===== config.mk =====
export PLATFORM = asap7
export DESIGN_NAME = bv4_inv_sched
export DESIGN_NICKNAME = d
export VERILOG_FILES = /design/src/rtl/bv4_inv_sched.sv
export SDC_FILE = /design/constraint.sdc
export NUM_CORES = 1
export LEC_CHECK = 0
export BUFFER_PORTS_ARGS = -buffer_cell BUFx2_ASAP7_75t_R
export CORE_ASPECT_RATIO = 2
export CORE_MARGIN = 3
export CORE_UTILIZATION = 40
export CORNER = BC
export DETAILED_ROUTE_END_ITERATION = 10
export PLACE_DENSITY = 0.68
export SYNTH_ARGS = -nofsm -noshare
export SYNTH_HDL_FRONTEND = slang
export SYNTH_SLANG_ARGS = --single-unit

===== constraint.sdc =====
# times in ps, capacitances in fF
create_clock -name clk_i -period 230 [get_ports clk_i]
set_input_delay 34.5 -clock clk_i [delete_from_list [all_inputs] [get_ports clk_i]]
set_output_delay 34.5 -clock clk_i [all_outputs]
set_load 5 [all_outputs]

===== src/rtl/bv4_inv_sched.sv =====
// Purpose : resource-shared GF(2^4) inverter (normal-basis tower field) serving
//           NUM_REQ requesters through one theta unit and one GF(2^2) multiplier.
// Latency : accept cycle + THETA + MUL_HI + MUL_LO, result presented in DONE.
//           The result is valid in the 4th cycle after the accept cycle, giving
//           one result every 5 cycles.
// Backpr. : DONE holds out_valid/out_data/out_id stable until out_ready.
//           in_ready stays low outside IDLE, so pending requests simply wait.
//
// Ports
//   clk_i, rst_ni      : clock, synchronous active-low reset
//   in_valid/in_ready  : per-requester handshake; in_ready is one-hot or zero
//   in_data            : per-requester operand {Gamma_1, Gamma_0}
//   out_valid/ready    : result handshake
//   out_data, out_id   : Gamma^-1 = {Theta*Gamma_0, Theta*Gamma_1} and owner index

package bv4_pkg;
  typedef logic [1:0] bv2_t;
  typedef logic [3:0] bv4_t;

  // Norm constant of the GF(2^4)/GF(2^2) extension: Y^2 + Y + SIGMA = 0.
  // This is W^2 in the GF(2^2) normal basis {W^2, W}.
  localparam bv2_t SIGMA = 2'b10;
endpackage

// Purpose : GF(2^2) multiply, normal basis {W^2, W}, where 2'b11 is the unit.
// Latency : combinational.
// Backpr. : none.
module bv2_mul (
  input  logic [1:0] in_a,
  input  logic [1:0] in_b,
  output logic [1:0] out_y
);
  logic e;

  // The shared cross term comes from W^2*W = 1 = W^2 + W.
  assign e     = (in_a[1] ^ in_a[0]) & (in_b[1] ^ in_b[0]);
  assign out_y = {(in_a[1] & in_b[1]) ^ e, (in_a[0] & in_b[0]) ^ e};
endmodule

// Purpose : Theta = (G1*G0 + (G1+G0)^2 * SIGMA)^-1 over GF(2^2).
// Latency : combinational.
// Backpr. : none.
module bv4_comp_theta (
  input  logic [3:0] in_g,
  output logic [1:0] out_th
);
  import bv4_pkg::*;

  bv2_t g1, g0, sum, sum_sq, prod, scaled, d;

  assign g1     = in_g[3:2];
  assign g0     = in_g[1:0];
  assign sum    = g1 ^ g0;
  // Squaring in a normal basis is a coordinate swap.
  assign sum_sq = {sum[0], sum[1]};

  bv2_mul u_prod  (.in_a(g1),     .in_b(g0),    .out_y(prod));
  bv2_mul u_scale (.in_a(sum_sq), .in_b(SIGMA), .out_y(scaled));

  assign d      = prod ^ scaled;
  // In GF(4), x^-1 = x^2, which is again a swap. Zero maps to zero.
  assign out_th = {d[0], d[1]};
endmodule

// Purpose : round-robin scheduler around the shared theta/multiply datapath.
// Latency : 4 cycles from the accept cycle to out_valid, 5-cycle throughput.
// Backpr. : out_ready low parks the FSM in DONE; in_ready is low outside IDLE.
module bv4_inv_sched #(
  parameter int NUM_REQ = 2,
  parameter int ID_W    = (NUM_REQ > 1) ? $clog2(NUM_REQ) : 1
) (
  input  logic                         clk_i,
  input  logic                         rst_ni,
  input  logic [NUM_REQ-1:0]           in_valid,
  output logic [NUM_REQ-1:0]           in_ready,
  input  bv4_pkg::bv4_t [NUM_REQ-1:0]  in_data,
  output logic                         out_valid,
  input  logic                         out_ready,
  output bv4_pkg::bv4_t                out_data,
  output logic [ID_W-1:0]              out_id
);
  import bv4_pkg::*;

  typedef enum logic [2:0] {
    IDLE   = 3'd0,
    THETA  = 3'd1,
    MUL_HI = 3'd2,
    MUL_LO = 3'd3,
    DONE   = 3'd4
  } state_e;

  state_e            state_q, state_d;
  logic [ID_W-1:0]   rr_q, rr_d;
  logic [ID_W-1:0]   id_q, id_d;
  bv4_t              op_q, op_d;
  bv2_t              th_q, th_d;
  bv4_t              res_q, res_d;

  logic              gnt_vld;
  logic [ID_W-1:0]   gnt_id;
  logic [NUM_REQ-1:0] gnt_oh;
  bv4_t              gnt_dat;

  bv2_t              theta_w;
  bv2_t              mul_b;
  bv2_t              mul_y;

  // ------------------------------------------------------------------
  // Round-robin pick: the lowest valid index >= rr_q wins, otherwise the
  // lowest valid index below rr_q (the wrap-around part of the search).
  // ------------------------------------------------------------------
  always_comb begin
    gnt_vld = 1'b0;
    gnt_id  = '0;
    for (int i = 0; i < NUM_REQ; i++) begin
      if (!gnt_vld && in_valid[i] && (ID_W'(i) >= rr_q)) begin
        gnt_vld = 1'b1;
        gnt_id  = ID_W'(i);
      end
    end
    for (int i = 0; i < NUM_REQ; i++) begin
      if (!gnt_vld && in_valid[i] && (ID_W'(i) < rr_q)) begin
        gnt_vld = 1'b1;
        gnt_id  = ID_W'(i);
      end
    end
  end

  // Decode the winner into a one-hot ready vector and select its operand.
  always_comb begin
    gnt_oh  = '0;
    gnt_dat = '0;
    for (int i = 0; i < NUM_REQ; i++) begin
      if (ID_W'(i) == gnt_id) begin
        gnt_oh[i] = gnt_vld;
        gnt_dat   = in_data[i];
      end
    end
  end

  // ------------------------------------------------------------------
  // Shared arithmetic. Theta always sees the latched operand. The single
  // multiplier's second operand is steered by state, and it is held at
  // zero when unused so the multiplier stays quiet.
  // ------------------------------------------------------------------
  bv4_comp_theta u_theta (
    .in_g   (op_q),
    .out_th (theta_w)
  );

  assign mul_b = (state_q == MUL_HI) ? op_q[1:0] :
                 (state_q == MUL_LO) ? op_q[3:2] : 2'b00;

  bv2_mul u_mul (
    .in_a  (th_q),
    .in_b  (mul_b),
    .out_y (mul_y)
  );

  // ------------------------------------------------------------------
  // Next-state and output logic
  // ------------------------------------------------------------------
  always_comb begin
    state_d   = state_q;
    rr_d      = rr_q;
    id_d      = id_q;
    op_d      = op_q;
    th_d      = th_q;
    res_d     = res_q;
    in_ready  = '0;
    out_valid = 1'b0;

    unique case (state_q)
      IDLE: begin
        if (gnt_vld) begin
          in_ready = gnt_oh;
          op_d     = gnt_dat;
          id_d     = gnt_id;
          state_d  = THETA;
        end
      end
      THETA: begin
        th_d    = theta_w;
        state_d = MUL_HI;
      end
      MUL_HI: begin
        res_d[3:2] = mul_y;   // Theta * Gamma_0
        state_d    = MUL_LO;
      end
      MUL_LO: begin
        res_d[1:0] = mul_y;   // Theta * Gamma_1
        state_d    = DONE;
      end
      DONE: begin
        out_valid = 1'b1;
        if (out_ready) begin
          rr_d    = (id_q == ID_W'(NUM_REQ - 1)) ? '0 : id_q + ID_W'(1);
          state_d = IDLE;
        end
      end
      default: begin
        state_d = IDLE;
      end
    endcase

    // Reset is synchronous, so suppress both handshakes while it is held.
    // This keeps a grant from being advertised in a cycle that gets discarded.
    if (!rst_ni) begin
      in_ready  = '0;
      out_valid = 1'b0;
    end
  end

  assign out_data = res_q;
  assign out_id   = id_q;

  // ------------------------------------------------------------------
  // State register
  // ------------------------------------------------------------------
  always_ff @(posedge clk_i) begin
    if (!rst_ni) begin
      state_q <= IDLE;
      rr_q    <= '0;
      id_q    <= '0;
      op_q    <= '0;
      th_q    <= '0;
      res_q   <= '0;
    end else begin
      state_q <= state_d;
      rr_q    <= rr_d;
      id_q    <= id_d;
      op_q    <= op_d;
      th_q    <= th_d;
      res_q   <= res_d;
    end
  end

endmodule


==> results of run 1 <==
## timing repair
item | in CTS | in global routing
gates resized for setup | 0 | 1
setup endpoints to repair | 0 | 1
hold buffers | 0 | 0
setup buffers | 0 | 0
## worst paths after layout
path / start / endpoint / slack (ps) / cells after the start
worst max register to register: state_q[0]$_SDFFE_PN0P_ / out_data[3]$_SDFFE_PN0P_ / 59 / 5
worst min-delay path: out_ready / state_q[2]$_SDFFE_PN0P_ / 22 / 3
worst min register to register: out_data[1]$_SDFFE_PN0P_ / out_data[1]$_SDFFE_PN0P_ / 46 / 2
worst max-delay path: state_q[0]$_SDFFE_PN0P_ / in_ready[0] / 16 / 5
## cells in the mapped netlist (2+ instances only)
cell type	count	share of area (%)
AND2x2	10	6.6
AND3x1	9	6.0
AND4x2	2	1.8
AO21x1	6	4.0
AOI21x1	5	4.4
DFFHQNx1	15	33
INVx1	14	4.6
INVx2	2	0.88
NAND2x1	7	4.6
OA211x2	10	8.8
OA21x2	8	6.2
OAI21x1	3	2.6
OR3x1	3	2.0
OR4x1	3	2.3
## tightest hold or removal path, cell delays in order
cell and delay (ps):
BUFx2 12, OR4x1 13, AOI21x1 7
## layout make-up
cell class                 count  area share (%)
multi-input combinational     76            47.4
sequential                    15            26.7
tap                           58            10.3
timing repair buffer          21            9.41
inverter                      16            4.44
clock buffer                   4            1.77
## stage by stage
stage	utilization, %	hold WS [ps]	power (uW)	worst slack (ps)
after floorplan	-	42.4	212	47.1
after global placement	51.5	45.3	225	46.4
after detailed placement	51.5	45.7	226	44.6
after CTS	52.5	21.3	279	6.34
after global routing	52.5	20.8	288	8.82
final	52.5	21.8	278	15.8
## cell families after synthesis
logic type | count (synthesis) | synth area share (%)
AO/OA/AOI/OAI | 35 | 28.7
XOR/XNOR | 2 | 2.54
buffers and inverters | 19 | 8.05
flip-flops | 15 | 33.1
AND/OR/NAND/NOR | 39 | 27.7
## metal layers
| layer | vias to the layer above | global-route usage [%] | part of all wire, % |
|---|---|---|---|
| M1 | 429 | - | - |
| M2 | 520 | 3.64 | 27 |
| M3 | 55 | 5.40 | 50 |
| M4 | 7 | 2.88 | 20 |
| M5 | 0 | 1.19 | 3.1 |
| M6 | 0 | 0 | 0 |
| M7 | - | 0 | 0 |
## sequential cells by signal, summed over array words and instances, names as in the netlist
signal	cells
state_q	3
th_q	2
rr_q	1
out_data	4
op_q	4
out_id	1
## report_power, final
part / switching [uW] / total [uW] / internal (uW)
Sequential: 12.8 / 125 / 112
Combinational: 46.8 / 97.4 / 50.6
Clock: 32.0 / 55.2 / 23.2
==> results.py, run 1 <==
metrics = {
    "clocking": {
        "path_clk_slew_ps": 20,
        "cts_buffer_depth": 2,
        "tritoncts_num_sinks": 15,
        "cts_buffers": 3,
        "clock_tree.root_cell": "BUFx2",
        "ctsHtreeMaxLevel": 1,
        "clk_latency_ps": 32,
        "cts_tree": "done",
    },
    "finish": {
        "fin_area_um2": 16.4,
        "seqCellArea_um2": 4.39,
        "insertedDiodeCount": 0,
        "most-common-layout-cells": "24 x BUFx2, 14 x INVx1, 14 x DFFHQNx1, 10 x AND2x2, 10 x OA211x2",
        "layout-area-overhead-vs-synth_pct": 24.3,
        "layout.cells.most_common": "BUFx2",
        "final_cell_count_no_fill": 190,
        "share_of_cells_above_drive_strength_1_pct": 47.0,
        "multiInputGateArea_um2": 7.79,
        "layout.nets": 146,
        "nFillCells": 176,
    },
    "routing": {
        "detail_route.iter0.violations": 17,
        "via_count": 1011,
        "detail_route.wirelength.m2_um": 79,
        "routed-wl-m3_um": 144,
        "antenna_left": 0,
        "detail_route.first_pass.iterations": 2,
        "detailroute.wirelength.m4_um": 57,
        "remaining_drc_errors": 0,
        "post_drt_via_cell_ratio": 5.32,
        "routed_wl_um": 290,
        "detail_route.wl_per_cell_um": 1.53,
    },
    "sta": {
        "timing_worst_slew_pin_value_ps": 48.0,
        "setup_tns_ps": 0,
        "period_needed_ps": 214,
        "fin_crit_sh_pct": 93.2,
        "fin_skew_ps": 2.27,
        "fmax_ghz": 4.67,
        "drv_slew": 0,
        "grt_setup_unrepaired": "false",
        "setup_violations": 0,
        "number_of_hold_violations_in_the_final_report": 0,
        "worst_slew_margin_rel_pct": 85.0,
    },
    "synth": {
        "post_synth_inst_count": 110,
        "yosys_most_used_dff": "DFFHQNx1",
        "synth.lib_cells_used.distinct": 27,
        "synth_sequential_area_ratio_pct": 33.1,
        "postSynthNetCount": 123,
        "fraction_of_registers_with_async_set_or_reset_after_synthesis_pct": 0,
        "synth_seq_cells": 15,
        "syn-mean-instance-area_um2": 0.120,
        "synthesis_warning_total": 1,
        "synth.cell_area_um2": 13.2,
    },
    "setup_path": {
        "setup.worst_path.start_class": "flip-flop",
        "critical_path_fanouts_max": 11,
        "path_cells": "AND3x1 > OAI21x1 > INVx1 > AND3x1 > BUFx2",
        "critical_path.most_common_cell": "AND3x1",
        "cp_slowest_cell": "DFFHQNx2",
        "worst_ep_arrival_time_ps": 180,
        "critPathRequiredTime_ps": 196,
        "cpLargestDelayFamily": "flip-flops",
        "path_class": "reg2out",
        "critPathMaxStageDelay_ps": 60,
        "number_of_buffers_and_inverters_on_the_critical_path": 2,
        "critical_path.endpoint_type": "output pin",
    },
    "pwr": {
        "power.density_nw_per_um2": 16900,
        "leakage_power_uw": 0.00984,
        "ir_worst_vdd_mv": 3.61,
    },
    "grt": {
        "grt_start_max_net_pins": 19,
        "grt_pass1_wl_um": 473,
        "via_count_of_the_first_global_routing_pass": 1033,
        "global_route.overflow_total": 0,
        "grt_util_all_layers_pct": 2.65,
    },
    "placement": {
        "place_congestion": 0.522,
        "placed_cells": 186,
        "placed_area_um2": 16.1,
        "dp_hpwl_um": 244,
        "place.port_buffers": 20,
    },
    "die": {
        "boundaryPins": 21,
        "fp.dieW_um": 10.1,
        "coreArea_um2": 31.3,
        "floorplan.die_area_um2": 142,
        "initial_utilization_pct": 42.3,
        "fp.dieH_um": 14.1,
        "fp-row-count": 29,
    },
    "job": {
        "max_cap_violations": 0,
    },
    "hold_path": {
        "worst_hold_path_type": "in2reg",
    },
    "run_status": {
        "run_status": "finished, final reports clean",
    },
}
No activity file was read; power rests on OpenSTA's default activity.
==> run 2: changes to the inputs <==
- RECOVER_POWER: not set -> 100
==> run 2 against run 1 <==
Maximum frequency grew 0.80%. Die area unchanged. Largest power group unchanged. Critical path type unchanged. Cell count is the same. Critical path depth did not move. Cell area is 0.27% lower. Utilization shrank 0.14 points. Clock skew barely moved. Clock power hardly changed. Largest cell class unchanged. Via count down 0.49%. Non-clock buffer count unchanged.
==> results.py, run 2 (synthesis results as in run 1) <==
metrics = {
    "setup_path": {
        "setup.worst_path.start_class": "flip-flop",
        "worst_ep_arrival_time_ps": 178,
        "critical_path_fanouts_max": 8,
        "critical_path.endpoint_type": "output pin",
        "critPathRequiredTime_ps": 196,
        "path_class": "reg2out",
    },
    "routing": {
        "detail_route.wl_per_cell_um": 1.52,
        "routed-wl-m3_um": 143,
        "remaining_drc_errors": 0,
        "post_drt_via_cell_ratio": 5.29,
        "detailroute.wirelength.m4_um": 56,
        "via_count": 1006,
        "detail_route.iter0.violations": 17,
        "antenna_left": 0,
        "routed_wl_um": 289,
        "detail_route.wirelength.m2_um": 79,
        "detail_route.first_pass.iterations": 2,
    },
    "hold_path": {
        "worst_hold_path_type": "in2reg",
    },
    "finish": {
        "layout-area-overhead-vs-synth_pct": 23.9,
        "nFillCells": 178,
        "layout.nets": 146,
        "most-common-layout-cells": "25 x BUFx2, 15 x INVx1, 14 x DFFHQNx1, 10 x AND2x2, 10 x OA211x2",
        "share_of_cells_above_drive_strength_1_pct": 45.5,
        "fin_area_um2": 16.4,
        "multiInputGateArea_um2": 7.77,
        "insertedDiodeCount": 0,
        "layout.cells.most_common": "BUFx2",
        "seqCellArea_um2": 4.39,
    },
    "grt": {
        "grtUsagem3_pct": 5.40,
        "global_route.overflow_total": 0,
        "busiest_layer": "M3",
        "via_count_of_the_first_global_routing_pass": 1033,
        "grt_start_max_net_pins": 19,
        "grt_pass1_wl_um": 473,
        "global_route.usage.m4_pct": 2.88,
        "global_route.usage.m2_pct": 3.64,
        "grt_util_all_layers_pct": 2.65,
    },
    "pwr": {
        "power.density_nw_per_um2": 16900,
        "leakage_power_uw": 0.00978,
        "ir_worst_vdd_mv": 3.59,
    },
    "sta": {
        "setup_tns_ps": 0,
        "period_needed_ps": 213,
        "fin_crit_sh_pct": 92.4,
        "worst_slew_margin_rel_pct": 85.0,
        "drv_slew": 0,
        "number_of_hold_violations_in_the_final_report": 0,
        "setup_violations": 0,
        "grt_setup_unrepaired": "false",
        "fmax_ghz": 4.70,
        "timing_worst_slew_pin_value_ps": 48.0,
        "fin_skew_ps": 2.26,
    },
    "job": {
        "max_cap_violations": 0,
    },
    "run_status": {
        "run_status": "finished, final reports clean",
    },
    "clocking": {
        "path_clk_slew_ps": 20,
        "cts_tree": "done",
        "cts_buffers": 3,
        "clk_latency_ps": 32,
        "tritoncts_num_sinks": 15,
        "ctsHtreeMaxLevel": 1,
        "cts_buffer_depth": 2,
        "clock_tree.root_cell": "BUFx2",
    },
    "placement": {
        "dp_hpwl_um": 244,
        "place_congestion": 0.522,
        "placed_area_um2": 16.1,
        "place.port_buffers": 20,
    },
    "die": {
        "boundaryPins": 21,
        "initial_utilization_pct": 42.3,
        "fp.dieH_um": 14.1,
        "floorplan.die_area_um2": 142,
        "coreArea_um2": 31.3,
        "fp-row-count": 29,
        "fp.dieW_um": 10.1,
    },
}
[run 2: path summary, 6_finish.rpt]
kind / cells past startpoint / end / start / slack, ps
max: 5 / in_ready[0] / state_q[2]$_SDFFE_PN0P_ / 17
min: 3 / state_q[2]$_SDFFE_PN0P_ / out_ready / 22
max reg2reg: 5 / out_data[1]$_SDFFE_PN0P_ / state_q[0]$_SDFFE_PN0P_ / 57
min reg2reg: 2 / out_data[1]$_SDFFE_PN0P_ / out_data[1]$_SDFFE_PN0P_ / 46
[run 2: repair_timing]
action,4_1_cts,5_1_grt
hold buffers,0,0
endpoints found under the setup margin,0,1
resized for setup,0,1
setup buffers,0,0
[run 2: critical path, stage by stage (launching register included)]
cell and delay, ps:
DFFHQNx1 56, AND3x1 31, OAI21x1 12, INVx1 8, AND3x1 17, BUFx2 20
[run 2: layer usage]
layer,vias up,part of all wire [%]
M1,429,-
M2,519,27
M3,51,49
M4,7,19
M5,0,3.1
M6,0,0
M7,-,0
[run 2: area by class of cell]
cell class,instances,share of cell area (%)
timing repair buffer,21,9.34
tap,58,10.3
sequential,15,26.8
clock buffer,4,1.78
multi-input combinational,76,47.4
inverter,16,4.36
[run 2: stage by stage]
stage	hold WS, ps	power, uW	setup slack (ps)	cells	utilization, %
after floorplan	42.4	212	47.1	110	-
after global placement	45.3	225	46.4	186	51.5
after detailed placement	45.7	226	44.6	186	51.5
after CTS	21.3	279	6.34	190	52.5
after global routing	20.8	287	9.51	190	52.4
final	21.8	277	17.5	190	52.4
[run 2: power by group]
| group | total, uW | switching, uW | internal (uW) |
|---|---|---|---|
| Sequential | 125 | 12.7 | 112 |
| Clock | 55.2 | 32.0 | 23.2 |
| Combinational | 96.5 | 46.8 | 49.8 |
| Total | 277 | 91.4 | 185 |
==> run 3: changes to the inputs <==
- ABC_AREA: not set -> 1
- PLACE_DENSITY: 0.68 -> 0.67
==> run 3 against run 2 <==
Maximum frequency is 3.4% lower. Clock power is 46% higher. First-iteration DRC count is 71% lower. Critical path depth stayed put. Global-route usage hardly changed. Register-to-register slack worse by 17 ps. Via count is 1.7% higher. Largest cell class unchanged. Sequential power is 4% higher. Non-clock buffer count stayed put. Critical path type unchanged.
==> results.py, run 3 <==
metrics = {
    "synth": {
        "synth.lib_cells_used.distinct": 23,
        "fraction_of_registers_with_async_set_or_reset_after_synthesis_pct": 0,
        "synth_most_common_cell": "INVx1",
        "synth_largest_area_cell": "DFFHQNx1",
        "synthDominantCellAreaShare_pct": 30.6,
        "post_synth_inst_count": 122,
        "synth.cell_area_um2": 14.3,
        "synth_area_leaders": "DFFHQNx1 31%, AO21x1 11%, OA21x2 6.4%",
        "postSynthNetCount": 135,
        "synth.top_cells.by_count": "20 x INVx1, 18 x AO21x1, 15 x DFFHQNx1",
        "synthesis_warning_total": 1,
        "synth_seq_cells": 15,
        "yosys_most_used_dff": "DFFHQNx1",
        "synth_sequential_area_ratio_pct": 30.6,
        "syn-mean-instance-area_um2": 0.117,
    },
    "sta": {
        "setup_violations": 0,
        "fin_crit_sh_pct": 95.6,
        "fin_skew_ps": 2.82,
        "timing.hold.ws_ps": 23.8,
        "setup_tns_ps": 0,
        "number_of_hold_violations_in_the_final_report": 0,
        "timing_worst_slew_pin_value_ps": 45.9,
        "worst_slew_margin_rel_pct": 85.6,
        "drv_slew": 0,
        "grt_setup_unrepaired": "false",
        "fmax_ghz": 4.55,
        "period_needed_ps": 220,
    },
    "finish": {
        "insertedDiodeCount": 0,
        "most-common-layout-cells": "23 x BUFx2, 21 x INVx1, 18 x AO21x1, 13 x DFFHQNx1, 11 x NOR2x1",
        "share_of_cells_above_drive_strength_1_pct": 35.4,
        "layout-area-overhead-vs-synth_pct": 23.3,
        "layout.cells.most_common": "BUFx2",
        "layout.nets": 158,
    },
    "grt": {
        "grt_pass1_wl_um": 499,
        "via_count_of_the_first_global_routing_pass": 1109,
        "global_route.overflow_total": 0,
        "grt_start_max_net_pins": 14,
        "grt_util_all_layers_pct": 2.70,
    },
    "routing": {
        "detail_route.wirelength.m2_um": 79,
        "routed-wl-m3_um": 176,
        "detail_route.wl_per_cell_um": 1.54,
        "via_count": 1023,
        "detailroute.wirelength.m4_um": 48,
        "post_drt_via_cell_ratio": 5.01,
        "antenna_left": 0,
        "detail_route.first_pass.iterations": 4,
        "remaining_drc_errors": 0,
        "routed_wl_um": 314,
        "detail_route.iter0.violations": 5,
    },
    "clocking": {
        "path_clk_slew_ps": 22,
        "hold_buffers": 0,
        "clock_tree.root_cell": "BUFx2",
        "postCtsSetupRepairBufs": 0,
        "cts_buffer_depth": 2,
        "cts_buffers": 3,
        "ctsHtreeMaxLevel": 1,
        "tritoncts_num_sinks": 15,
        "clk_latency_ps": 33,
        "cts_tree": "done",
    },
    "job": {
        "max_cap_violations": 0,
    },
    "run_status": {
        "run_status": "finished, final reports clean",
    },
    "pwr": {
        "leakage_power_uw": 0.00986,
        "ir_worst_vdd_mv": 4.66,
        "power.density_nw_per_um2": 17800,
    },
    "die": {
        "coreArea_um2": 33.7,
        "fp.dieW_um": 10.2,
        "floorplan.die_area_um2": 148,
        "fp.dieH_um": 14.5,
        "fp-row-count": 30,
        "initial_utilization_pct": 42.5,
        "boundaryPins": 21,
    },
    "setup_path": {
        "setup.worst_path.start_class": "flip-flop",
        "path_class": "reg2out",
        "critical_path_fanouts_max": 7,
        "critical_path.endpoint_type": "output pin",
        "setup.reg_to_reg.worst_slack_ps": 40,
        "critPathRequiredTime_ps": 196,
        "worst_ep_arrival_time_ps": 185,
    },
    "placement": {
        "place_congestion": 0.540,
        "place.port_buffers": 20,
        "dp_hpwl_um": 282,
    },
    "hold_path": {
        "worst_hold_path_type": "in2reg",
    },
}
[run 3: changes by cell type in the layout (fill, tap and decap cells not counted), moves of 3 or more]
cell     change
OA211x2      -8
AND3x1       -5
OR3x1        -3
AO21x1      +11
NOR3x1       +5
NOR2x1      +10
INVx1        +6
[run 3: critical path: stages, from the launching register on]
cell      delay (ps)
DFFHQNx2          58
NAND2x2           18
NOR2x1            12
OA21x2            23
AND3x1            20
BUFx2             20
[run 3: repair_timing]
action / 4_1_cts / 5_1_grt
hold endpoints to repair: 0 / 0
setup endpoints to repair: 1 / 1
pin swaps: 0 / 0
gates resized for setup: 1 / 1
[run 3: kinds of logic after synthesis]
logic type / after synthesis / synth area share [%]
xor+xnor: 2 / 2.24
buf+inv: 25 / 9.58
compound gates: 37 / 26.0
flops: 15 / 30.6
simple gates: 43 / 31.6
[run 3: path summary, 6_finish.rpt]
path | startpoint | end | cells after the start
worst max-delay path | state_q[0]$_SDFFE_PN0P_ | in_ready[0] | 5
worst min-delay path | out_ready | state_q[2]$_SDFFE_PN0P_ | 3
worst max register to register | state_q[0]$_SDFFE_PN0P_ | out_data[3]$_SDFFE_PN0P_ | 8
worst min register to register | out_data[3]$_SDFFE_PN0P_ | out_data[3]$_SDFFE_PN0P_ | 2
[run 3: cell type report]
cell class              instances  area [um2]
multi-input cells              82        8.50
fillers                       217        16.0
clock buffers                   4       0.452
well taps                      60        1.75
inverters                      22       0.991
repair buffers                 21        1.55
flip-flops and latches         15        4.40
[run 3: routing by layer]
metal,up-vias,part of all wire [%],global-route usage [%]
M6,0,0,0
M4,11,15,2.60
M7,-,0,0
M3,38,56,6.38
M5,0,3.2,0.962
M2,530,25,3.12
M1,444,-,-
[run 3: power breakdown]
part           internal (uW)  leakage, uW  switching [uW]
logic                   50.0      0.00698            54.3
clock network           46.9     0.000359            33.8
registers                115      0.00252            14.7
[run 3: through the flow]
stage	std cells	utilization, %	cell area (um2)	worst slack, ps	total power [uW]
after floorplan	122	-	14.3	53.1	225
after global placement	200	51.2	17.2	40.9	238
final	204	52.4	17.6	10.1	315
after detailed placement	200	51.2	17.2	37.2	239
after global routing	204	52.4	17.6	5.02	324
after CTS	204	52.6	17.7	4.93	317
